--- src/rtl/sdram_arbit.sv ---
// sdram_arbit: shares the SDRAM command/address/data pins between the
// init, auto-refresh, burst-write and burst-read masters.
//
// Once init_end is seen, the bus is granted to one master at a time by
// priority aref > wr > rd. A grant is held until that master's end pulse.
// Every grant is followed by at least one ARBIT cycle.
//
// Optional feature macro: SDRAM_ARBIT_RR_EN
//   When defined, write and read take turns (round-robin) when both are
//   pending. Refresh still wins over both.
//
// Ports:
//   sys_clk, sys_rst        clock; synchronous active-high reset
//   init_*                  init master bus (cmd/ba/addr), init_end level
//   aref_*/wr_*/rd_*        refresh/write/read request, end pulse, cmd bus
//   wr_sdram_en/_data       write master DQ drive enable and data
//   aref_en/wr_en/rd_en     registered grant to each master
//   sdram_cmd/ba/addr       pin-side command bus (combinational from state)
//   sdram_dq_oe/_dq_out     pin-side DQ output enable and data
module sdram_arbit #(
    parameter int unsigned DATA_W = 16,
    parameter int unsigned ADDR_W = 13,
    parameter int unsigned BA_W   = 2
) (
    input  logic              sys_clk,
    input  logic              sys_rst,
    input  logic              init_end,
    input  logic [3:0]        init_cmd,
    input  logic [BA_W-1:0]   init_ba,
    input  logic [ADDR_W-1:0] init_addr,
    input  logic              aref_req,
    input  logic              aref_end,
    input  logic [3:0]        aref_cmd,
    input  logic [BA_W-1:0]   aref_ba,
    input  logic [ADDR_W-1:0] aref_addr,
    input  logic              wr_req,
    input  logic              wr_end,
    input  logic [3:0]        wr_cmd,
    input  logic [BA_W-1:0]   wr_ba,
    input  logic [ADDR_W-1:0] wr_addr,
    input  logic              wr_sdram_en,
    input  logic [DATA_W-1:0] wr_sdram_data,
    input  logic              rd_req,
    input  logic              rd_end,
    input  logic [3:0]        rd_cmd,
    input  logic [BA_W-1:0]   rd_ba,
    input  logic [ADDR_W-1:0] rd_addr,
    output logic              aref_en,
    output logic              wr_en,
    output logic              rd_en,
    output logic [3:0]        sdram_cmd,
    output logic [BA_W-1:0]   sdram_ba,
    output logic [ADDR_W-1:0] sdram_addr,
    output logic              sdram_dq_oe,
    output logic [DATA_W-1:0] sdram_dq_out
);

    localparam logic [3:0] CMD_NOP = 4'b0111;

    typedef enum logic [2:0] {
        S_IDLE  = 3'd0,
        S_ARBIT = 3'd1,
        S_AREF  = 3'd2,
        S_WRITE = 3'd3,
        S_READ  = 3'd4
    } state_t;

    state_t state, state_nxt;
    logic   pick_wr;

`ifdef SDRAM_ARBIT_RR_EN
    // Set on a write grant, cleared on a read grant.
    logic last_wr;

    // With both pending, the write only wins if the read was granted last.
    assign pick_wr = wr_req && !(rd_req && last_wr);

    always_ff @(posedge sys_clk) begin
        if (sys_rst) begin
            last_wr <= 1'b0;
        end else if (state == S_ARBIT && !aref_req) begin
            if (pick_wr) begin
                last_wr <= 1'b1;
            end else if (rd_req) begin
                last_wr <= 1'b0;
            end
        end
    end
`else
    assign pick_wr = wr_req;
`endif

    // Next-state: grant from ARBIT, release on the granted master's end pulse.
    always_comb begin
        state_nxt = state;
        case (state)
            S_IDLE:  if (init_end) state_nxt = S_ARBIT;
            S_ARBIT: begin
                if (aref_req)     state_nxt = S_AREF;
                else if (pick_wr) state_nxt = S_WRITE;
                else if (rd_req)  state_nxt = S_READ;
            end
            S_AREF:  if (aref_end) state_nxt = S_ARBIT;
            S_WRITE: if (wr_end)   state_nxt = S_ARBIT;
            S_READ:  if (rd_end)   state_nxt = S_ARBIT;
            default: state_nxt = S_IDLE;
        endcase
    end

    // State register; grants follow the next state so they rise and fall
    // on the same edge as the state change.
    always_ff @(posedge sys_clk) begin
        if (sys_rst) begin
            state   <= S_IDLE;
            aref_en <= 1'b0;
            wr_en   <= 1'b0;
            rd_en   <= 1'b0;
        end else begin
            state   <= state_nxt;
            aref_en <= (state_nxt == S_AREF);
            wr_en   <= (state_nxt == S_WRITE);
            rd_en   <= (state_nxt == S_READ);
        end
    end

    // Pin mux, zero latency from the current state.
    always_comb begin
        sdram_cmd  = CMD_NOP;
        sdram_ba   = '1;
        sdram_addr = '1;
        case (state)
            S_IDLE: begin
                sdram_cmd  = init_cmd;
                sdram_ba   = init_ba;
                sdram_addr = init_addr;
            end
            S_AREF: begin
                sdram_cmd  = aref_cmd;
                sdram_ba   = aref_ba;
                sdram_addr = aref_addr;
            end
            S_WRITE: begin
                sdram_cmd  = wr_cmd;
                sdram_ba   = wr_ba;
                sdram_addr = wr_addr;
            end
            S_READ: begin
                sdram_cmd  = rd_cmd;
                sdram_ba   = rd_ba;
                sdram_addr = rd_addr;
            end
            default: ;
        endcase
    end

    // Only the write master may drive DQ, and only while it holds the bus.
    assign sdram_dq_oe  = (state == S_WRITE) && wr_sdram_en;
    assign sdram_dq_out = sdram_dq_oe ? wr_sdram_data : '0;

endmodule

--- config.mk ---
export PLATFORM = asap7
export DESIGN_NAME = sdram_arbit
export DESIGN_NICKNAME = d
export VERILOG_FILES = /design/src/rtl/sdram_arbit.sv
export SDC_FILE = /design/constraint.sdc
export NUM_CORES = 1
export LEC_CHECK = 0
export ABC_AREA = 1
export ABC_CLOCK_PERIOD_IN_PS = 300
export BUFFER_PORTS_ARGS = -buffer_cell BUFx2_ASAP7_75t_R
export CAP_MARGIN = 15
export CORE_MARGIN = 0.75
export CORE_UTILIZATION = 40
export CORNER = TC
export CTS_BUF_LIST = BUFx2_ASAP7_75t_R BUFx4_ASAP7_75t_R BUFx8_ASAP7_75t_R
export CTS_CLUSTER_DIAMETER = 5
export DETAILED_ROUTE_END_ITERATION = 16
export GPL_TIMING_DRIVEN = 0
export PLACE_DENSITY = 0.84
export SYNTH_ARGS = -nofsm -noshare
export SYNTH_HDL_FRONTEND = slang
export SYNTH_SLANG_ARGS = --single-unit
export TNS_END_PERCENT = 30
--- constraint.sdc ---
# times in ps, capacitances in fF
create_clock -name sys_clk -period 300 [get_ports sys_clk]
set_input_delay 60 -clock sys_clk [delete_from_list [all_inputs] [get_ports sys_clk]]
set_output_delay 60 -clock sys_clk [all_outputs]
set_load 2 [all_outputs]
## After elaboration in Yosys (flattened, before gate mapping)

Cells that the tools add are included.

- Register bits after elaboration: 6
- Output and inout port bits: 39
- Word-level logic and storage cells: 25

- Equality and inequality tests: 7
- Muxes and demuxes: 12
- Reduce and logical (&&, ||, !) cells: 2

Operators by type and width:

| kind | count |
|---|---|
| one-hot mux 13 bit (4 select lines) | 1 |
| 2-to-1 mux 3 bit | 7 |
| 2-to-1 mux 16 bit | 1 |
| one-hot mux 4 bit (4 select lines) | 1 |
| one-hot mux 3 bit (5 select lines) | 1 |
| equality test 3 x 2 -> 1 bit, second input constant | 4 |
| one-hot mux 2 bit (4 select lines) | 1 |
| equality test 3 bit, second input constant | 2 |
| equality test 3 x 1 -> 1 bit, second input constant | 1 |
| logical NOT 3 bit | 1 |
| logical AND 1 bit | 1 |

## Logic depth before layout (Yosys ltp)

Gate-level depths: netlist of run 1.

- Depth after elaboration: 5
- Depth in mapped cells: 8
- Gate-level depth less buffers: 6

## Worst setup path after synthesis of run 1

OpenSTA, ideal clock, no wires.

- Path kind: register -> output
- Start point: register state[1]
- End point: output sdram_cmd[2]
- Arrival: 211.4 ps
- Data required time: 240.0 ps
- Setup slack: 28.6 ps
- Cell stages (with the launch flop): 7
- Buffers on the path: 1
- Path through: DFFHQNx1 -> INVx1 -> NAND3x1 -> INVx3 -> BUFx6f -> AOI22x1 -> NAND2x1

- Longest elaborated chain between the ends: 2

Ends and longest elaborated chain:

| what | line | source |
|---|---|---|
| start: declaration | 68 | `state_t state, state_nxt;` |
| start signal: assignment | 119 | `state <= state_nxt;` |
| equality test 3 bit (tied with other cells) | 131 | `case (state)` |
| one-hot mux 4 bit (4 select lines) * | 131 |  |
| end: declaration | 51 | `output logic [3:0] sdram_cmd,` |

Every way passes the cells marked *; elsewhere a longest branch is shown, timed or not.

## Final worst setup path of run 1

Same ends and word-level chain as after synthesis.

==> impl_metrics.csv, run 1 <==
group,metric,value,unit
outcome,status,"finished, violations left",
outcome,violations,"setup timing",
finish,fill_cells,258,
finish,fin_nets,439,
logic_synthesis,ys_async_sr_fraction,0,%
logic_synthesis,netlist_top_cells_count,"65 x NAND2x1, 35 x AND3x1, 20 x AOI22x1, 11 x INVx1, 11 x NOR2x1",
setup_path,arrival,259,ps
clock_network,cts_sinks,5,
setup_path,worst_ep_required_time,240,ps
setup_path,slowest_delay,77,ps
setup_path,worstSetupPathType,"reg2out",
timing,report.final.slew_viol_count,0,
setup_path,crit_path_start_kind,"flop",
setup_path,worst-path-buf-inv,5,
global_routing,grt_overflow_total,0,
clock_network,cts_tree,"built",
routing,post_drt_wl_per_cell,1.694,µm
power_and_ir_drop,p_leak,36.05,nW
global_routing,grt_max_degree,11,
logic_synthesis,synthFlopType,"DFFHQNx1",
die,die_w,8.354,µm
logic_synthesis,synth-seq-area-share,7.758,%
die,die_y,8.354,µm
routing,postRouteAntennaNets,0,
finish,syn_to_final_growth,78.74,%
die,ios,141,
logic_synthesis,synth_cell_types,26,
logic_synthesis,synth.most_common_cell,"NAND2x1",
setup_path,endpoint_kind,"primary output",
timing,max_freq,3131,MHz
timing,hold_ws,37.59,ps
routing,drc,0,
logic_synthesis,synth-seq-cells,5,
job,maxCapViolCount,0,
placed_design,gp_congestion,0.5425,
routing,num_vias,2301,
clock_network,cts_max_path_buffers,2,
clock_network,htree_levels,1,
routing,via_per_inst,5.961,
timing,fin_ws,-19.35,ps
logic_synthesis,synth_area_leader_cell,"NAND2x1",
timing,post-route-period-util,106.4,%
logic_synthesis,yosys_warnings,1,
routing,firstDrtPassIters,4,
logic_synthesis,syn_inst,179,
timing,rsz0062_at_grt,"yes",
timing,fin_setup_tns,-355.4,ps
clock_network,cts_buffers,3,
logic_synthesis,avgSynthCellArea,0.1050,µm²
setup_path,crit_family,"buffers and inverters",
die,initial_core_util,40.92,%
die,row_count,25,
routing,drtIter0Drc,32,
timing,finalHoldViolations,0,
global_routing,grt_pass1_vias,2241,
clock_network,cts-root-buf,"BUFx2",
global_routing,grt_first_pass_wirelength,994,µm
die,design.core.area,45.93,µm²
hold_path,hold_class,"in2reg",
logic_synthesis,syn-num-nets,281,
timing,setup_viol,31,
setup_path,critPathMaxFanout,10,
finish,antenna_cells,0,
setup_path,slowest_stage,"DFFHQNx2",
setup_path,cp_cell_sequence,"INVx3 -> BUFx6f -> NAND3x2 -> INVx4 -> BUFx12f -> AOI22x1 -> NAND2x1 -> BUFx2",
power_and_ir_drop,power_density,6254,nW/µm²
logic_synthesis,synth_area_leaders,"NAND2x1 30%, AND3x1 16%, AOI22x1 16%, DFFHQNx1 7.8%, BUFx12f 5.6%",
logic_synthesis,synth_top_area_share,30.26,%
timing,relSlewSlack,81.53,%
routing,drt_wl_total,654,µm
logic_synthesis,syn_area,18.79,µm²
timing,layout_min_cycle_time,319.3,ps
timing,finalClockSkew,1.398,ps
die,die-area,69.79,µm²
placed_design,pre_cts_ws,-7.666,ps
finish,drive_gt1_share,55.95,%
timing,tightest_slew,59.11,ps
placed_design,hpwlAfterDp,521.2,µm
global_routing,grt_use_total,11.25,%
power_and_ir_drop,vdd_ir_drop_max,1039,µV
clock_network,clk_pin_slew,12,ps
clock_network,clk_latency,36,ps
placed_design,portBuffers,140,
sequential cells by signal, indices dropped and copies added (netlist names):
register  flops
rd_en         1
state         2
wr_en         1
aref_en       1
worst reg2reg max path, stage delays in order, from the launching register on:
cell and delay [ps]:
DFFHQNx2 73, INVx3 15, BUFx6f 21, NAND3x2 21, BUFx3 25, BUFx3 18
NOR2x1 12, NOR2x1 14, NAND3x1 13, NOR2x1 11
stage by stage:
stage	cells	total power [mW]	util, %	area [µm²]
final	386	0.2101	73.14	33.59
after global routing	386	0.2183	73.14	33.59
after CTS	385	0.2070	72.32	33.21
after detailed placement	369	0.1669	66.32	30.46
after global placement	369	0.1653	66.32	30.46
after floorplan	179	0.1130	-	18.79
final cells by class:
class | instances | area (µm²) | area share [%]
Multi-Input combinational cell | 147 | 15.22 | 45.31
Timing Repair Buffer | 153 | 12.25 | 36.46
Buffer | 12 | 1.997 | 5.946
Sequential cell | 5 | 1.473 | 4.384
Tap cell | 50 | 1.458 | 4.340
Inverter | 14 | 0.8311 | 2.474
Clock buffer | 4 | 0.2916 | 0.8681
Timing Repair inverter | 1 | 0.07290 | 0.2170
power by group:
part	internal (mW)	total, mW	switching [mW]
registers	0.0223	0.0236	0.00128
logic	0.0860	0.165	0.0788
clock network	0.0133	0.0217	0.00836
total	0.122	0.210	0.0884
per-layer routing:
metal / wire length (µm) / vias up / track usage, %
M7: 0 / - / 0
M6: 0 / 0 / 0
M5: 71 / 0 / 6.815
M4: 103 / 86 / 3.636
M3: 280 / 228 / 21.47
M2: 198 / 1074 / 23.16
M1: - / 913 / -
cell usage in the layout, fill, tap and decap left out, drive strengths merged:
cell    instances
BUF           169
NAND2          65
AND3           36
AOI22          20
INV            15
NOR2           11
DFFHQN          5
NAND3           4
AOI21           2
OAI21           2
AND2            1
AO21            1
OR2             1
OR4             1
OA21            1
NOR3            1
AND4            1
path summary, 6_finish.rpt:
kind,startpoint,endpoint,slack [ps],cells past startpoint
max reg2reg,state[1],aref_en,66,9
min,sys_rst,rd_en,38,2
max,state[1],sdram_cmd[2],-19,8
min reg2reg,rd_en,rd_en,107,4
cell families after synthesis:
family / count (synthesis) / synth area share (%)
AND/OR/NAND/NOR: 121 / 58.49
buffers and inverters: 27 / 14.66
AO/OA/AOI/OAI: 26 / 19.08
flip-flops: 5 / 7.758
what timing repair did:
action / in CTS / in global routing
hold buffers: 0 / 0
pin swaps: 1 / 13
endpoints found under the setup margin: 35 / 35
gates resized for setup: 42 / 21
setup buffers: 10 / 2
gates cloned: 2 / 0
(Power assumes the default switching activity.)
==> inputs of run 2 (changes only) <==
--- a/config.mk
+++ b/config.mk
@@ -9,14 +9,16 @@
 export ABC_CLOCK_PERIOD_IN_PS = 300
 export BUFFER_PORTS_ARGS = -buffer_cell BUFx2_ASAP7_75t_R
 export CAP_MARGIN = 15
+export CELL_PAD_IN_SITES_DETAIL_PLACEMENT = 2
+export CELL_PAD_IN_SITES_GLOBAL_PLACEMENT = 2
 export CORE_MARGIN = 0.75
-export CORE_UTILIZATION = 40
+export CORE_UTILIZATION = 19
 export CORNER = TC
 export CTS_BUF_LIST = BUFx2_ASAP7_75t_R BUFx4_ASAP7_75t_R BUFx8_ASAP7_75t_R
 export CTS_CLUSTER_DIAMETER = 5
 export DETAILED_ROUTE_END_ITERATION = 16
 export GPL_TIMING_DRIVEN = 0
-export PLACE_DENSITY = 0.84
+export PLACE_DENSITY_LB_ADDON = 0.1
 export SYNTH_ARGS = -nofsm -noshare
 export SYNTH_HDL_FRONTEND = slang
 export SYNTH_SLANG_ARGS = --single-unit
==> impl_metrics.csv, run 2 (synthesis gave the netlist of run 1 again) <==
group,metric,value,unit
die,row_count,36,
timing,post-route-period-util,106.6,%
timing,report.final.slew_viol_count,0,
timing,max_freq,3127,MHz
clock_network,cts-root-buf,"BUFx2",
die,die-area,131.0,µm²
timing,setup_viol,35,
routing,drt_wl_total,819,µm
finish,regMostFlops,"state",
timing,rsz0062_at_grt,"yes",
die,initial_core_util,19.46,%
finish,fin_nets,446,
global_routing,grt_first_pass_wirelength,1.247,mm
global_routing,grt_overflow_total,0,
placed_design,portBuffers,140,
setup_path,endpoint_kind,"primary output",
outcome,violations,"setup timing",
clock_network,cts_buffers,3,
routing,drtIter0Drc,7,
finish,instances_no_fill,415,
placed_design,post-place-cells,391,
setup_path,crit_path_start_kind,"flop",
outcome,status,"finished, violations left",
power_and_ir_drop,p_leak,35.56,nW
setup_path,worst_ep_required_time,240,ps
routing,postRouteAntennaNets,0,
routing,post_drt_wl_per_cell,1.973,µm
finish,finalCoreUtilization,35.72,%
routing,num_vias,2257,
timing,finalClockSkew,0.9431,ps
finish,final_cell_mix,"124 x BUFx2, 61 x NAND2x1, 35 x AND3x1, 35 x BUFx3, 20 x AOI22x1",
finish,largest_reg_flops,2,
placed_design,gp_congestion,0.5352,
setup_path,arrival,260,ps
timing,layout_min_cycle_time,319.8,ps
global_routing,grt_use_total,7.366,%
routing,firstDrtPassIters,2,
die,ios,141,
die,design.core.area,96.58,µm²
clock_network,cts_tree,"built",
setup_path,critPathMaxFanout,7,
clock_network,cts_max_path_buffers,2,
global_routing,grt_max_degree,11,
placed_design,hpwlAfterDp,663,µm
setup_path,worstSetupPathType,"reg2out",
routing,drc,0,
finish,final_common_cell,"BUFx2",
global_routing,grt_pass1_vias,2450,
timing,fin_ws,-19.78,ps
clock_network,clk_pin_slew,11,ps
job,maxCapViolCount,0,
die,die_y,11.45,µm
die,die_w,11.45,µm
finish,drive_gt1_share,56.27,%
timing,finalHoldViolations,0,
power_and_ir_drop,vdd_ir_drop_max,1081,µV
timing,tightest_slew,46.84,ps
routing,via_per_inst,5.439,
clock_network,clk_latency,35,ps
timing,fin_setup_tns,-586.8,ps
hold_path,hold_class,"in2reg",
power_and_ir_drop,power_density,6329,nW/µm²
clock_network,cts_sinks,5,
placed_design,pre_cts_ws,-12.21,ps
finish,antenna_cells,0,
clock_network,htree_levels,1,
timing,hold_ws,39.25,ps
timing,relSlewSlack,85.36,%
finish,syn_to_final_growth,83.55,%
## run 2: routing by layer
metal	vias up	part of all wire (%)	GRT usage, %	wire (µm)
M1	927	-	-	-
M2	1086	38	15.25	309
M3	153	44	14.21	358
M4	91	7.2	1.744	59
M5	0	11	4.866	91
M6	0	0	0	0
M7	-	0	0	0
## run 2: critical path: stages (launching register included)
cell and delay, ps:
DFFHQNx2 75, INVx3 20, AND3x4 43, BUFx12f 25
NAND2x1 8, AND3x1 17, NAND2x1 11, BUFx3 21
## run 2: cell type report
| type | count | area [µm²] |
|---|---|---|
| Timing Repair inverter | 1 | 0.05832 |
| Clock buffer | 4 | 0.2916 |
| Inverter | 14 | 0.8311 |
| Sequential cell | 5 | 1.473 |
| Multi-Input combinational cell | 147 | 15.10 |
| Timing Repair Buffer | 160 | 12.68 |
| Tap cell | 72 | 2.100 |
| Buffer | 12 | 1.954 |
| Fill cell | 668 | 62.08 |
## run 2: final timing paths
kind,cells after the start,start,slack (ps),to
worst max-delay path,7,state[1],-20,sdram_addr[10]
worst min-delay path,2,sys_rst,39,rd_en
worst max register to register,6,state[1],73,aref_en
worst min register to register,4,state[0],111,rd_en
## run 2: repair_timing
action / 4_1_cts / 5_1_grt
hold buffers: 0 / 0
hold endpoints to repair: 0 / 0
setup endpoints to repair: 35 / 35
setup buffers: 9 / 7
cloned: 5 / 0
gates resized for setup: 44 / 4
pin swaps: 2 / 2
## run 2: where the power goes
part | switching [mW] | internal (mW) | total, mW
clock | 0.00761 | 0.0133 | 0.0209
combinational | 0.0817 | 0.0921 | 0.174
sequential | 0.00125 | 0.0223 | 0.0236
total | 0.0905 | 0.128 | 0.218
## run 2: stage by stage
step           total power, mW  area (µm²)
2_1_floorplan           0.1130       18.79
3_3_place_gp            0.1693       31.10
3_5_place_dp            0.1701       31.10
6_report                0.2183       34.50
4_1_cts                 0.2129       34.00
5_1_grt                 0.2282       34.50
==> inputs of run 3 (changes only) <==
--- a/config.mk
+++ b/config.mk
@@ -18,7 +18,8 @@
 export CTS_CLUSTER_DIAMETER = 5
 export DETAILED_ROUTE_END_ITERATION = 16
 export GPL_TIMING_DRIVEN = 0
-export PLACE_DENSITY_LB_ADDON = 0.1
+export PLACE_DENSITY = 0.78
+export RECOVER_POWER = 100
 export SYNTH_ARGS = -nofsm -noshare
 export SYNTH_HDL_FRONTEND = slang
 export SYNTH_SLANG_ARGS = --single-unit
==> impl_metrics.csv, run 3 (synthesis gave the netlist of run 1 again) <==
group,metric,value,unit
placed_design,hpwlAfterDp,647.8,µm
power_and_ir_drop,vdd_ir_drop_max,1087,µV
die,design.core.area,96.58,µm²
hold_path,hold_class,"in2reg",
finish,final_cell_mix,"112 x BUFx2, 63 x NAND2x1, 45 x BUFx3",
setup_path,endpoint_kind,"primary output",
routing,drt_wl_total,782,µm
global_routing,grt_overflow_total,0,
routing,drtIter0Drc,40,
timing,report.final.slew_viol_count,0,
die,die_y,11.45,µm
routing,postRouteAntennaNets,0,
finish,instances_no_fill,412,
power_and_ir_drop,finalPower,0.2096,mW
timing,rsz0062_at_grt,"yes",
global_routing,grt_use_total,7.162,%
global_routing,grt_first_pass_wirelength,1.212,mm
routing,num_vias,2226,
finish,final_common_cell,"BUFx2",
timing,hold_ws,37.92,ps
timing,post-route-period-util,108.0,%
finish,finalCoreUtilization,35.75,%
outcome,status,"finished, violations left",
finish,fin_nets,443,
routing,via_per_inst,5.403,
timing,max_freq,3087,MHz
placed_design,post-place-cells,391,
power_and_ir_drop,p_sw_share,41.95,%
die,die_w,11.45,µm
die,initial_core_util,19.46,%
setup_path,worstSetupPathType,"reg2out",
clock_network,cts_buffers,3,
finish,syn_to_final_growth,83.70,%
placed_design,portBuffers,140,
die,ios,141,
setup_path,crit_path_start_kind,"flop",
die,die-area,131.0,µm²
clock_network,htree_levels,1,
clock_network,cts_tree,"built",
clock_network,cts-root-buf,"BUFx2",
power_and_ir_drop,p_leak,37.20,nW
timing,finalHoldViolations,0,
outcome,violations,"setup timing",
timing,finalClockSkew,1.684,ps
finish,drive_gt1_share,55.00,%
power_and_ir_drop,clock_power_share,10.2,%
finish,largest_reg_flops,2,
clock_network,cts_max_path_buffers,2,
power_and_ir_drop,p_comb_share,78.6,%
routing,firstDrtPassIters,2,
setup_path,arrival,264,ps
clock_network,clk_latency,36,ps
global_routing,grt_pass1_vias,2486,
global_routing,grt_max_degree,11,
power_and_ir_drop,seq_power_share,11.3,%
placed_design,gp_congestion,0.5460,
placed_design,pre_cts_ws,-14.50,ps
power_and_ir_drop,p_sw,0.08794,mW
routing,drc,0,
setup_path,worst_ep_required_time,240,ps
power_and_ir_drop,p_int,0.1217,mW
timing,fin_ws,-23.95,ps
clock_network,cts_sinks,5,
timing,relSlewSlack,80.32,%
power_and_ir_drop,power_density,6072,nW/µm²
job,maxCapViolCount,0,
timing,setup_viol,35,
timing,tightest_slew,62.97,ps
timing,layout_min_cycle_time,323.9,ps
finish,antenna_cells,0,
finish,regMostFlops,"state",
clock_network,clk_pin_slew,12,ps
setup_path,critPathMaxFanout,7,
routing,post_drt_wl_per_cell,1.898,µm
die,row_count,36,
clock_network,postCtsHoldBufs,0,
run 3: metrics by stage:
| stage | cell area [µm²] | setup TNS (ps) |
|---|---|---|
| finish | 34.53 | -564.6 |
| global route | 34.53 | -892.6 |
| CTS | 34.45 | -538.9 |
| detailed placement | 31.10 | -190.5 |
| global placement | 31.10 | -136.2 |
| floorplan | 18.79 | 0 |
run 3: routing by layer:
metal | vias to the layer above | global-route usage [%] | wire (µm)
M4 | 85 | 1.865 | 55
M7 | - | 0 | 0
M2 | 1068 | 14.92 | 303
M1 | 921 | - | -
M5 | 0 | 4.024 | 75
M6 | 0 | 0 | 0
M3 | 152 | 14.14 | 347
run 3: worst paths after layout:
check           start         endpoint  slack [ps]  cells after the start
max          state[1]  sdram_dq_out[4]         -24                      6
min           sys_rst            rd_en          38                      2
max reg2reg  state[1]          aref_en          52                      8
min reg2reg     rd_en            rd_en         108                      4
run 3: final cells by class:
class,instances,area [µm²]
inverters,14,0.8311
fillers,685,62.05
repair buffers,157,12.74
well taps,72,2.100
repair inverters,1,0.07290
clock buffers,4,0.2916
flip-flops and latches,5,1.473
plain buffers,12,2.085
multi-input cells,147,14.93
run 3: what timing repair did:
action,4_1_cts,5_1_grt
resized for setup,59,5
gates cloned,2,0
setup buffers,14,2
setup endpoints to repair,35,35
pin swaps,1,7
run 3: worst max-delay path, stage by stage, from the launching register on:
cell	delay [ps]
DFFHQNx2	76
INVx3	18
AND3x4	43
BUFx12f	26
BUFx12f	17
AND3x1	23
BUFx3	19
run 3: power groups by stage:
| stage | sequential, mW | clock [mW] | combinational [mW] |
|---|---|---|---|
| after floorplan | 0.0239 | 0 | 0.0891 |
| after global placement | 0.0241 | 0 | 0.144 |
| after detailed placement | 0.0241 | 0 | 0.146 |
| after CTS | 0.0235 | 0.0216 | 0.165 |
| after global routing | 0.0236 | 0.0228 | 0.173 |
| final | 0.0236 | 0.0214 | 0.165 |
